===== config.mk =====
export PLATFORM = asap7
export DESIGN_NAME = serial_subtractor
export DESIGN_NICKNAME = d
export VERILOG_FILES = /design/src/rtl/serial_subtractor.sv
export SDC_FILE = /design/constraint.sdc
export NUM_CORES = 1
export LEC_CHECK = 0
export BUFFER_PORTS_ARGS = -buffer_cell BUFx2_ASAP7_75t_R
export CORE_MARGIN = 2.5
export CORE_UTILIZATION = 40
export CORNER = TC
export CTS_CLUSTER_SIZE = 8
export DETAILED_ROUTE_END_ITERATION = 7
export PLACE_DENSITY = 0.6
export SLEW_MARGIN = 20
export SYNTH_ARGS = -nofsm -noshare
export SYNTH_HDL_FRONTEND = slang
export SYNTH_SLANG_ARGS = --single-unit

===== constraint.sdc =====
# times in ps, capacitances in fF
create_clock -name clk -period 260 [get_ports clk]
set_input_delay 26 -clock clk [delete_from_list [all_inputs] [get_ports clk]]
set_output_delay 26 -clock clk [all_outputs]
set_load 0.5 [all_outputs]

===== src/rtl/serial_subtractor.sv =====
// serial_subtractor
//   Bit-serial WIDTH-bit subtractor. One full-subtractor cell and a
//   registered borrow handle one bit per clock, LSB first. The result is
//   D = (A - B - Bin) mod 2^WIDTH, with Bout = 1 when A < B + Bin (unsigned).
//
//   state | meaning
//   IDLE  | waiting for start; operands are captured on an accepted start
//   RUN   | one cell evaluation and shift per cycle, WIDTH cycles in total
//   DONE  | D/Bout valid with a one-cycle done pulse; always returns to IDLE
//
// Ports
//   clk   : rising-edge clock
//   rst   : synchronous, active-high reset
//   start : request, sampled only in IDLE
//   A, B  : minuend / subtrahend, captured on an accepted start
//   Bin   : borrow-in, captured on an accepted start
//   busy  : high in RUN and DONE
//   done  : one-cycle pulse when D/Bout are updated
//   D     : registered difference, held until the next DONE
//   Bout  : registered borrow-out, held until the next DONE
module serial_subtractor #(
  parameter int WIDTH = 8
) (
  input  logic             clk,
  input  logic             rst,
  input  logic             start,
  input  logic [WIDTH-1:0] A,
  input  logic [WIDTH-1:0] B,
  input  logic             Bin,
  output logic             busy,
  output logic             done,
  output logic [WIDTH-1:0] D,
  output logic             Bout
);

  localparam int CW = $clog2(WIDTH + 1);
  localparam logic [CW-1:0] LAST = CW'(WIDTH - 1);

  typedef enum logic [1:0] {
    IDLE = 2'd0,
    RUN  = 2'd1,
    DONE = 2'd2
  } state_t;

  state_t state, state_next;

  logic [WIDTH-1:0] sa, sb, sd;
  logic             br;
  logic [CW-1:0]    cnt;

  logic a0, b0, d_bit, br_next;

  // Full-subtractor cell on the current operand LSBs.
  always_comb begin
    a0      = sa[0];
    b0      = sb[0];
    d_bit   = a0 ^ b0 ^ br;
    br_next = (~a0 & b0) | (~(a0 ^ b0) & br);
  end

  always_ff @(posedge clk) begin
    if (rst) state <= IDLE;
    else     state <= state_next;
  end

  always_comb begin
    state_next = state;
    case (state)
      IDLE:    if (start) state_next = RUN;
      RUN:     if (cnt == LAST) state_next = DONE;
      DONE:    state_next = IDLE;
      default: state_next = IDLE;
    endcase
  end

  // Both are decoded from the state register only, so no input reaches them
  // combinationally.
  assign busy = (state != IDLE);
  assign done = (state == DONE);

  always_ff @(posedge clk) begin
    if (rst) begin
      sa   <= '0;
      sb   <= '0;
      sd   <= '0;
      br   <= 1'b0;
      cnt  <= '0;
      D    <= '0;
      Bout <= 1'b0;
    end else begin
      case (state)
        IDLE: begin
          if (start) begin
            sa  <= A;
            sb  <= B;
            br  <= Bin;
            cnt <= '0;
            sd  <= '0;
          end
        end
        RUN: begin
          sa  <= sa >> 1;
          sb  <= sb >> 1;
          // Difference bits enter at the MSB so that after WIDTH shifts the
          // first (LSB) result bit has arrived at bit 0.
          sd  <= {d_bit, sd[WIDTH-1:1]};
          br  <= br_next;
          cnt <= cnt + CW'(1);
          // On the final bit the completed word goes straight to the output
          // registers, so they change only on the edge entering DONE.
          if (cnt == LAST) begin
            D    <= {d_bit, sd[WIDTH-1:1]};
            Bout <= br_next;
          end
        end
        default: ;
      endcase
    end
  end

endmodule


[Yosys cells after proc, flatten, opt, wreduce, memory -nomap -nowiden]
Index checks and enable logic that the tools add are counted.
W data, S select, Z words.
Storage, ports and cells
  register bits: 40
  input port bits: 20
  output and inout port bits: 11
  logic and storage cells: 40
Operators by class
  add/sub/neg operators: 1
  equal/unequal tests: 5
  multiplexer cells: 13
  bitwise logic cells: 7
  reduce and logical (&&, ||, !) cells: 6
Operators by type and width (count)
  $pmux W8 S2: 3
  $mux W8: 3
  $pmux W4 S2: 1
  $reduce_and A2 Y1: 3
  $add A4 B1 Y4 const B: 1
  $eq A4 B3 Y1 const B: 1
  $mux W2: 2
  $mux W4: 1
  $ne A2 B2 Y1 const B: 2
  $pmux W2 S2: 1
  $reduce_bool A2 Y1: 2
  $and A1 B1 Y1: 2
  $eq A2 B1 Y1 const B: 1
  $eq A2 B2 Y1 const B: 1
  $logic_not A2 Y1: 1
  $not A1 Y1: 2
  $pmux W1 S2: 1
  $xor A1 B1 Y1: 2
  $mux W1: 1
  $or A1 B1 Y1: 1

[Logic depth before layout (Yosys ltp)]
Gate-level depths: netlist of the first run.
  depth after elaboration: 5
  mapped depth: 7
  depth with buffers taken out: 4

[Worst setup path after synthesis of the first run]
Ideal clock, no wire load.
  kind: flip-flop to flip-flop
  start point: reg cnt[1]
  end point: reg D[7]
  setup time: 20.2 ps
  arrival: 208.8 ps
  data required time: 239.8 ps
  path slack: 31.0 ps
  stages on the path, launching flop included: 6
  path buffers: 1
  clock period less this slack: 229.0 ps
  cells stage by stage: DFFHQNx1 OR3x1 OR4x1 BUFx6f NAND2x1 OA211x2
On the way
  word-level cells in the longest chain between the ends: 2
Ends and longest elaborated chain
  from (decl): RTL line 49  | logic [CW-1:0] cnt;
  from (signal assigned): RTL line 108  | cnt <= cnt + CW'(1);
  $eq A4 B3 Y1: RTL line 111  | if (cnt == LAST) begin
  $reduce_and A2 Y1 (no line)
  to (signal assigned): RTL line 112  | D <= {d_bit, sd[WIDTH-1:1]};
  to (decl): RTL line 32  | output logic [WIDTH-1:0] D,
No other way between the ends.
A chain may end at the register's enable or synchronous reset.

[Worst setup path after layout of the first run]
  start point: reg cnt[0]
  end point: reg Bout
On the way
  word-level cells in the longest chain between the ends: 2
Ends and longest elaborated chain
  $eq A4 B3 Y1: RTL line 111
  $reduce_and A2 Y1 (no line)
  to (signal assigned): RTL line 113  | Bout <= br_next;
  to (decl): RTL line 33  | output logic Bout
No other way between the ends.

==> results.sh, run 1 <==
export IMPL_die_y_um=13.10
export IMPL_clk_latency_ps=53
export IMPL_cts_root_buf="BUFx2"
export IMPL_crit_start="cnt[0]$_SDFFE_PP0P_"
export IMPL_wl_m2_um=188
export IMPL_wl_um=476
export IMPL_crit_required_ps=302
export IMPL_finalSetupViolCount=0
export IMPL_dp_hpwl_um=357.2
export IMPL_firstDrtPassIters=3
export IMPL_worst_pin_slew_ps=114.6
export IMPL_power_frac_seq_pct=55.5
export IMPL_seq_area_um2=11.37
export IMPL_synth_cells=187
export IMPL_coreArea_um2=63.00
export IMPL_die_x_um=13.10
export IMPL_drc=0
export IMPL_power_switching_uw=89.82
export IMPL_fillers=327
export IMPL_end_kind="register"
export IMPL_path_class="reg -> reg"
export IMPL_wire_per_inst_um=1.636
export IMPL_grt_use_total_pct=3.435
export IMPL_status="completed"
export IMPL_ys_ff_latch=39
export IMPL_final_cell_area_um2=31.35
export IMPL_viasPerCell=5.863
export IMPL_postCtsSetupRepairBufs=0
export IMPL_area_delta_synth_final_pct=19.58
export IMPL_wl_m4_um=38
export IMPL_syn_area_um2=26.22
export IMPL_finalHoldViolCount=0
export IMPL_yosysSeqAreaShare_pct=43.38
export IMPL_drt_initial_drc_count=75
export IMPL_drv_cap=0
export IMPL_multi_input_area_um2=12.23
export IMPL_cts_sinks=39
export IMPL_arrival_ps=286
export IMPL_timing_rr_start="cnt[0]$_SDFFE_PP0P_"
export IMPL_routabilityCongestion=0.5145
export IMPL_combPwrFrac_pct=14.7
export IMPL_maxSlewViolCount=0
export IMPL_clock_path_buffers=2
export IMPL_yosysWarningCount=1
export IMPL_min_from="B[7]"
export IMPL_timing_slew_headroom_pct=64.20
export IMPL_fin_nets=253
export IMPL_grt_pass1_vias=1707
export IMPL_ant_nets=0
export IMPL_fin_tns_setup_ps=0
export IMPL_portBuffers=30
export IMPL_wl_m3_um=224
export IMPL_rows=29
export IMPL_grt_first_pass_wirelength_um=769
export IMPL_cts_made_buffers=5
export IMPL_rsz0062_at_grt="false"
export IMPL_cts_tree="done"
export IMPL_p_per_area_nw_per_um2=10980
export IMPL_postCtsHoldBufs=15
export IMPL_p_int_uw=254.5
export IMPL_worstPathMaxFanout=20
export IMPL_hold_path_class="in -> reg"
export IMPL_start_util_pct=41.61
export IMPL_syn_nets=208
export IMPL_post_route_util_pct=49.76
export IMPL_clock_fmax_mhz=4100
export IMPL_grt_max_degree=29
export IMPL_fin_crit_ps=243.9
export IMPL_p_sw_share_pct=26.09
export IMPL_clk_pin_slew_ps=34
export IMPL_drive_above_1_share_pct=43.78
export IMPL_htree_levels=2
export IMPL_start_kind="register"
export IMPL_gr_total_overflow=0
export IMPL_n_antenna_cell=0
export IMPL_vdd_ir_drop_max_uv=2647
export IMPL_pin_count=31
export IMPL_p_leak_uw=0.02588
export IMPL_placed_cell_area_um2=29.50
export IMPL_fin_crit_sh_pct=93.82
export IMPL_syn_area_per_cell_um2=0.1402
export IMPL_finalClockSkew_ps=5.076
export IMPL_cts_repair_resized=0
export IMPL_dieArea_um2=171.5
export IMPL_p_clk_share_pct=29.7
export IMPL_vias=1706
export IMPL_ys_types=25
-- cell usage after synthesis, drive strengths merged --
cell type	count	area (um^2)
AND3	2	0.1750
OA211	13	1.516
AOI211	1	0.1750
OAI22	1	0.1458
NOR2	4	0.3499
AO32	7	0.8165
OAI21	3	0.3499
FA	1	0.2041
DFFHQN	39	11.37
AND2	10	0.8748
OR3	4	0.3499
NAND2	25	2.245
OR4	2	0.2041
INV	27	1.196
AOI221	14	2.858
OR2	1	0.08748
AO22	2	0.2624
AO21	1	0.08748
BUF	15	1.414
OA21	15	1.531
-- per-stage QoR --
stage                     power, uW  cells  worst slack [ps]  hold slack, ps
after floorplan               237.8    187             31.01           40.34
after global placement        245.6    268             22.73           56.48
after detailed placement      246.2    268             18.95           56.24
after CTS                     346.8    291             16.35           2.981
after global routing          354.7    291             7.869           2.748
final                         344.3    291             16.08           5.816
-- placed cells by master, fill, tap and decap left out, drive strengths merged, types with 2 or more instances in the layout --
cell    synthesis  routed
OR3             4       4
AOI221         14      14
OR4             2       2
AND3            2       2
OAI21           3       3
NAND2          25      25
OA21           15      15
AND2           10      10
AO32            7       7
AO22            2       2
BUF            15      60
DFFHQN         39      39
OA211          13      13
NOR2            4       4
INV            27      28
-- routing by layer --
layer	track usage (%)	vias to the layer above	share of wire (%)
M3	6.591	64	47
M7	0	-	0
M2	6.929	888	39
M6	0	0	0
M4	1.747	22	8.0
M1	-	732	-
M5	1.540	0	5.0
-- flip-flops by register name, summed over array words and instances (netlist names) --
name	cells
D	8
sa	8
sb	8
sd	7
cnt	4
state	2
Bout	1
br	1
-- kinds of logic (layout without fill, tap and decap cells) --
family / after synthesis / after routing / share of synthesized area (%)
compound gates: 57 / 57 / 29.53
simple gates: 48 / 48 / 16.35
buf+inv: 42 / 88 / 9.956
flops: 39 / 39 / 43.38
fa+ha+maj: 1 / 1 / 0.7786
-- area by class of cell --
type                    count  share of cell area (%)
clock inverters             1                  0.2326
clock buffers               7                   2.186
repair buffers             53                   13.07
inverters                  27                   3.814
well taps                  58                   5.395
multi-input cells         106                   39.02
flip-flops and latches     39                   36.28
-- path summary, 6_finish.rpt --
check | depth (start not counted) | slack (ps) | end
hold reg to reg | 1 | 58 | sa[6]$_SDFFE_PP0P_
hold / removal | 3 | 6 | sb[7]$_SDFFE_PP0P_
setup reg to reg | 5 | 16 | Bout$_SDFFE_PP0P_
setup / recovery | 5 | 16 | Bout$_SDFFE_PP0P_
-- critical path, stage by stage, from the launching register on --
cell	delay [ps]
DFFHQNx1	69
OR3x1	44
OR4x1	44
BUFx6f	28
NAND2x1	15
OA211x2	28
-- power groups by stage --
stage                     clock network (uW)  registers, uW  logic [uW]
after floorplan                            0            198        39.7
after global placement                     0            199        46.7
after detailed placement                   0            199        47.1
after CTS                                105            191        51.1
after global routing                     110            192        53.6
final                                    102            191        50.7
(Power assumes the default switching activity.)
==> run 2, diff against run 1 <==
--- a/config.mk
+++ b/config.mk
@@ -5,13 +5,13 @@
 export SDC_FILE = /design/constraint.sdc
 export NUM_CORES = 1
 export LEC_CHECK = 0
-export BUFFER_PORTS_ARGS = -buffer_cell BUFx2_ASAP7_75t_R
-export CORE_MARGIN = 2.5
+export CORE_MARGIN = 1
 export CORE_UTILIZATION = 40
 export CORNER = TC
 export CTS_CLUSTER_SIZE = 8
 export DETAILED_ROUTE_END_ITERATION = 7
-export PLACE_DENSITY = 0.6
+export DONT_BUFFER_PORTS = 1
+export PLACE_DENSITY = 0.56
 export SLEW_MARGIN = 20
 export SYNTH_ARGS = -nofsm -noshare
 export SYNTH_HDL_FRONTEND = slang
==> constraint.sdc (replaced) <==
# times in ps, capacitances in fF
create_clock -name clk -period 310 [get_ports clk]
set_input_delay 31 -clock clk [delete_from_list [all_inputs] [get_ports clk]]
set_output_delay 31 -clock clk [all_outputs]
set_load 0.5 [all_outputs]
==> results.sh, run 2 (synthesized netlist as in run 1, its figures left out) <==
export IMPL_hold_path_class="in -> reg"
export IMPL_cp_slowest_cell="DFFHQNx1"
export IMPL_grt_first_pass_wirelength_um=752
export IMPL_viasPerCell=6.318
export IMPL_gr_total_overflow=0
export IMPL_area_delta_synth_final_pct=14.13
export IMPL_rsz0062_at_grt="false"
export IMPL_postCtsSetupRepairBufs=0
export IMPL_wl_m2_um=167
export IMPL_die_x_um=10.10
export IMPL_maxSlewViolCount=0
export IMPL_wl_m3_um=218
export IMPL_p_leak_uw=0.02359
export IMPL_fin_nets=236
export IMPL_drive_above_1_share_pct=39.35
export IMPL_start_util_pct=41.61
export IMPL_arrival_ps=302
export IMPL_drt_initial_drc_count=48
export IMPL_top_regs="D: 8 flops, sa: 8 flops, sb: 8 flops"
export IMPL_final_common_cell="DFFHQNx1"
export IMPL_htree_levels=2
export IMPL_rows=29
export IMPL_clk_pin_slew_ps=39
export IMPL_routabilityCongestion=0.5055
export IMPL_place_inst=234
export IMPL_wire_per_inst_um=1.609
export IMPL_p_per_area_nw_per_um2=9644
export IMPL_grt_use_total_pct=5.763
export IMPL_die_y_um=10.10
export IMPL_path_class="reg -> reg"
export IMPL_layout_common_cells="39 x DFFHQNx1, 37 x BUFx2, 26 x INVx1"
export IMPL_cts_tree="done"
export IMPL_drv_cap=0
export IMPL_stdcell_count=274
export IMPL_coreArea_um2=63.00
export IMPL_finalSetupViolCount=0
export IMPL_worst_pin_slew_ps=145.6
export IMPL_final_cell_area_um2=29.92
export IMPL_placed_cell_area_um2=26.84
export IMPL_fin_crit_sh_pct=83.21
export IMPL_fin_tns_setup_ps=0
export IMPL_status="completed"
export IMPL_wl_m4_um=35
export IMPL_portBuffers=0
export IMPL_crit_required_ps=354
export IMPL_postCtsHoldBufs=31
export IMPL_worstPathMaxFanout=20
export IMPL_fin_crit_ps=257.9
export IMPL_pin_count=31
export IMPL_timing_slew_headroom_pct=54.49
export IMPL_cts_repair_resized=0
export IMPL_drc=0
export IMPL_clk_latency_ps=55
export IMPL_vdd_ir_drop_max_uv=1795
export IMPL_cts_made_buffers=5
export IMPL_ant_nets=0
export IMPL_clock_fmax_mhz=3877
export IMPL_clock_path_buffers=2
export IMPL_grt_pass1_vias=1775
export IMPL_dp_hpwl_um=284.2
export IMPL_wl_um=441
export IMPL_firstDrtPassIters=2
export IMPL_end_kind="register"
export IMPL_cts_sinks=39
export IMPL_n_antenna_cell=0
export IMPL_finalHoldViolCount=0
export IMPL_dieArea_um2=101.9
export IMPL_grt_max_degree=33
export IMPL_crit_path_max_incr_delay_ps=71
export IMPL_start_kind="register"
export IMPL_dr_max_layer_used="M5"
export IMPL_cts_root_buf="BUFx2"
export IMPL_vias=1731
export IMPL_finalClockSkew_ps=4.741
export IMPL_worstPathCellList="OR3x1 -> OR4x1 -> BUFx3 -> NAND2x1 -> OA211x2"
## run 2: layout make-up
cell class / count / area, um^2
Clock buffer: 6 / 0.5686
Clock inverter: 2 / 0.1750
Fill cell: 321 / 33.08
Inverter: 27 / 1.196
Multi-Input combinational cell: 106 / 12.23
Sequential cell: 39 / 11.37
Tap cell: 58 / 1.691
Timing Repair Buffer: 36 / 2.683
## run 2: path summary, 6_finish.rpt
path         slack [ps]  cells after the start                start                  to
max                  52                      5  cnt[1]$_SDFFE_PP0P_   D[7]$_SDFFE_PP0P_
min reg2reg          58                      1   sa[6]$_SDFFE_PP0P_  sa[6]$_SDFFE_PP0P_
min                   6                      3                 A[7]  sa[7]$_SDFFE_PP0P_
max reg2reg          52                      5  cnt[1]$_SDFFE_PP0P_   D[7]$_SDFFE_PP0P_
## run 2: layer usage
metal / vias to the layer above / global-route usage [%]
M7: - / 0
M6: 0 / 0
M5: 0 / 2.367
M4: 22 / 2.798
M3: 69 / 11.82
M2: 942 / 11.19
M1: 698 / -
## run 2: stage by stage
stage	util [%]	hold slack [ps]	worst slack, ps	power, uW
floorplan	-	45.34	81.01	199.4
global placement	42.61	29.90	64.24	198.1
detailed placement	42.61	30.01	57.99	198.4
CTS	47.37	0.5472	54.08	290.0
global route	47.49	3.574	46.07	296.5
finish	47.49	5.989	52.06	288.5
## run 2: critical path, delay by kind of cell (launching register included)
| family | cells | cell delay, ps |
|---|---|---|
| flip-flops | 1 | 71 |
| AND/OR/NAND/NOR | 3 | 106 |
| AO/OA/AOI/OAI | 1 | 28 |
| buffers and inverters | 1 | 37 |
## run 2: where the power goes
| part | internal [uW] | total, uW | switching (uW) | leakage (uW) |
|---|---|---|---|---|
| Combinational | 19.6 | 41.2 | 21.6 | 0.0140 |
| Sequential | 156 | 160 | 4.55 | 0.00868 |
| Clock | 33.4 | 87.2 | 53.8 | 0.000853 |
| Total | 209 | 289 | 80.0 | 0.0236 |
==> run 3, diff against run 2 <==
--- a/config.mk
+++ b/config.mk
@@ -11,7 +11,7 @@
 export CTS_CLUSTER_SIZE = 8
 export DETAILED_ROUTE_END_ITERATION = 7
 export DONT_BUFFER_PORTS = 1
-export PLACE_DENSITY = 0.56
+export PLACE_DENSITY = 0.58
 export SLEW_MARGIN = 20
 export SYNTH_ARGS = -nofsm -noshare
 export SYNTH_HDL_FRONTEND = slang
==> constraint.sdc (replaced) <==
# times in ps, capacitances in fF
create_clock -name clk -period 220 [get_ports clk]
set_input_delay 22 -clock clk [delete_from_list [all_inputs] [get_ports clk]]
set_output_delay 22 -clock clk [all_outputs]
set_load 0.5 [all_outputs]
==> results.sh, run 3 (synthesized netlist as in run 1, its figures left out) <==
export IMPL_fin_crit_ps=218.5
export IMPL_arrival_ps=258
export IMPL_p_sw_share_pct=26.51
export IMPL_final_common_cell="BUFx2"
export IMPL_vias=1762
export IMPL_timing_slew_headroom_pct=63.71
export IMPL_hold_path_class="in -> reg"
export IMPL_p_clk_share_pct=23.8
export IMPL_grt_pass1_vias=1787
export IMPL_path_class="reg -> reg"
export IMPL_viasPerCell=6.097
export IMPL_clock_fmax_mhz=4577
export IMPL_worst_slack_ps=1.508
export IMPL_cts_root_buf="BUFx2"
export IMPL_drive_above_1_share_pct=43.29
export IMPL_end_kind="register"
export IMPL_cts_sinks=39
export IMPL_grt_use_total_pct=5.741
export IMPL_rows=29
export IMPL_power_switching_uw=101.1
export IMPL_fin_nets=253
export IMPL_fin_crit_sh_pct=99.31
export IMPL_crit_family="simple AND/OR/NAND/NOR gates"
export IMPL_worst_pin_slew_ps=116.1
export IMPL_finalSetupViolCount=0
export IMPL_multi_input_area_um2=12.23
export IMPL_rsz0062_at_grt="true"
export IMPL_crit_required_ps=260
export IMPL_n_antenna_cell=0
export IMPL_vdd_ir_drop_max_uv=2946
export IMPL_worstPathCellList="OR3x1 -> OR4x1 -> BUFx6f -> NAND2x1 -> OA211x2"
export IMPL_die_y_um=10.10
export IMPL_drc=0
export IMPL_layout_common_cells="41 x BUFx2, 39 x DFFHQNx1, 26 x INVx1"
export IMPL_place_inst=246
export IMPL_cp_buffers_inverters=1
export IMPL_clk_pin_slew_ps=35
export IMPL_pin_count=31
export IMPL_cts_tree="done"
export IMPL_power_frac_seq_pct=59.2
export IMPL_wl_um=449
export IMPL_combPwrFrac_pct=17.0
export IMPL_dp_hpwl_um=311.8
export IMPL_placed_cell_area_um2=28.30
export IMPL_finalHoldViolCount=0
export IMPL_stdcell_count=289
export IMPL_start_kind="register"
export IMPL_top_regs="D: 8 flops, sa: 8 flops, sb: 8 flops"
export IMPL_die_x_um=10.10
export IMPL_p_int_uw=280.3
export IMPL_clock_path_buffers=2
export IMPL_wl_m4_um=35
export IMPL_drv_cap=0
export IMPL_maxSlewViolCount=0
export IMPL_worstPathMaxFanout=12
export IMPL_wl_m2_um=168
export IMPL_grt_first_pass_wirelength_um=741
export IMPL_wire_per_inst_um=1.554
export IMPL_wl_m3_um=227
export IMPL_status="completed"
export IMPL_clk_latency_ps=52
export IMPL_routabilityCongestion=0.5050
export IMPL_fin_tns_setup_ps=0
export IMPL_portBuffers=0
export IMPL_pre_cts_slack_ps=2.819
export IMPL_cp_slowest_cell="DFFHQNx1"
export IMPL_cts_made_buffers=5
export IMPL_htree_levels=2
export IMPL_dieArea_um2=101.9
export IMPL_gr_total_overflow=0
export IMPL_ant_nets=0
export IMPL_cts_repair_resized=0
export IMPL_final_cell_area_um2=31.46
export IMPL_area_delta_synth_final_pct=20.02
export IMPL_drt_initial_drc_count=43
export IMPL_finalClockSkew_ps=4.809
export IMPL_seq_area_um2=11.37
export IMPL_coreArea_um2=63.00
export IMPL_crit_path_max_incr_delay_ps=60
export IMPL_grt_max_degree=25
export IMPL_holdWs_ps=6.579
export IMPL_start_util_pct=41.61
export IMPL_p_leak_uw=0.02654
export IMPL_p_per_area_nw_per_um2=12120
export IMPL_fillers=319
export IMPL_firstDrtPassIters=3
[run 3: cell count changes in the layout (fill, tap and decap cells not counted), sizes merged]
cell / previous run / this run
BUF: 42 / 59
INV: 29 / 27
[run 3: final timing paths]
kind | startpoint | endpoint | slack, ps | cells after the start
worst max-delay path | cnt[2]$_SDFFE_PP0P_ | D[4]$_SDFFE_PP0P_ | 2 | 5
worst min-delay path | A[6] | sa[6]$_SDFFE_PP0P_ | 7 | 4
worst max register to register | cnt[2]$_SDFFE_PP0P_ | D[4]$_SDFFE_PP0P_ | 2 | 5
worst min register to register | sa[6]$_SDFFE_PP0P_ | sa[6]$_SDFFE_PP0P_ | 60 | 1
[run 3: worst register-to-register path, stage by stage, from the launching register on]
cell      delay, ps
DFFHQNx1         60
OR3x1            35
OR4x1            43
BUFx6f           29
NAND2x1          13
OA211x2          27
[run 3: metrics by stage]
| stage | total power, uW | util, % |
|---|---|---|
| 2_1_floorplan | 281.0 | - |
| 3_3_place_gp | 285.0 | 44.92 |
| 3_5_place_dp | 285.4 | 44.92 |
| 4_1_cts | 380.9 | 49.43 |
| 5_1_grt | 391.9 | 49.94 |
| 6_report | 381.5 | 49.94 |
[run 3: final cells by class]
type	count	area share, %
Clock buffer	6	1.390
Inverter	27	3.800
Multi-Input combinational cell	106	38.88
Sequential cell	39	36.14
Tap cell	58	5.375
Timing Repair Buffer	53	14.41
[run 3: timing repair]
| item | 4_1_cts | 5_1_grt |
|---|---|---|
| setup endpoints to repair | 0 | 9 |
| endpoints found under the hold margin | 22 | 2 |
| hold buffers | 33 | 2 |
| setup buffers | 0 | 2 |
[run 3: routing by layer]
metal | share of wire, % | track usage (%) | up-vias
M5 | 3.8 | 2.282 | 0
M1 | - | - | 730
M4 | 7.8 | 3.001 | 18
M7 | 0 | 0 | -
M3 | 51 | 11.94 | 68
M2 | 37 | 10.82 | 946
M6 | 0 | 0 | 0
[run 3: power by group through the flow]
| stage | logic, uW | clock network (uW) | registers, uW |
|---|---|---|---|
| after floorplan | 46.9 | 0 | 234 |
| after global placement | 50.2 | 0 | 235 |
| after detailed placement | 50.5 | 0 | 235 |
| after CTS | 63.8 | 91.2 | 226 |
| after global routing | 68.2 | 97.4 | 226 |
| final | 64.9 | 90.9 | 226 |
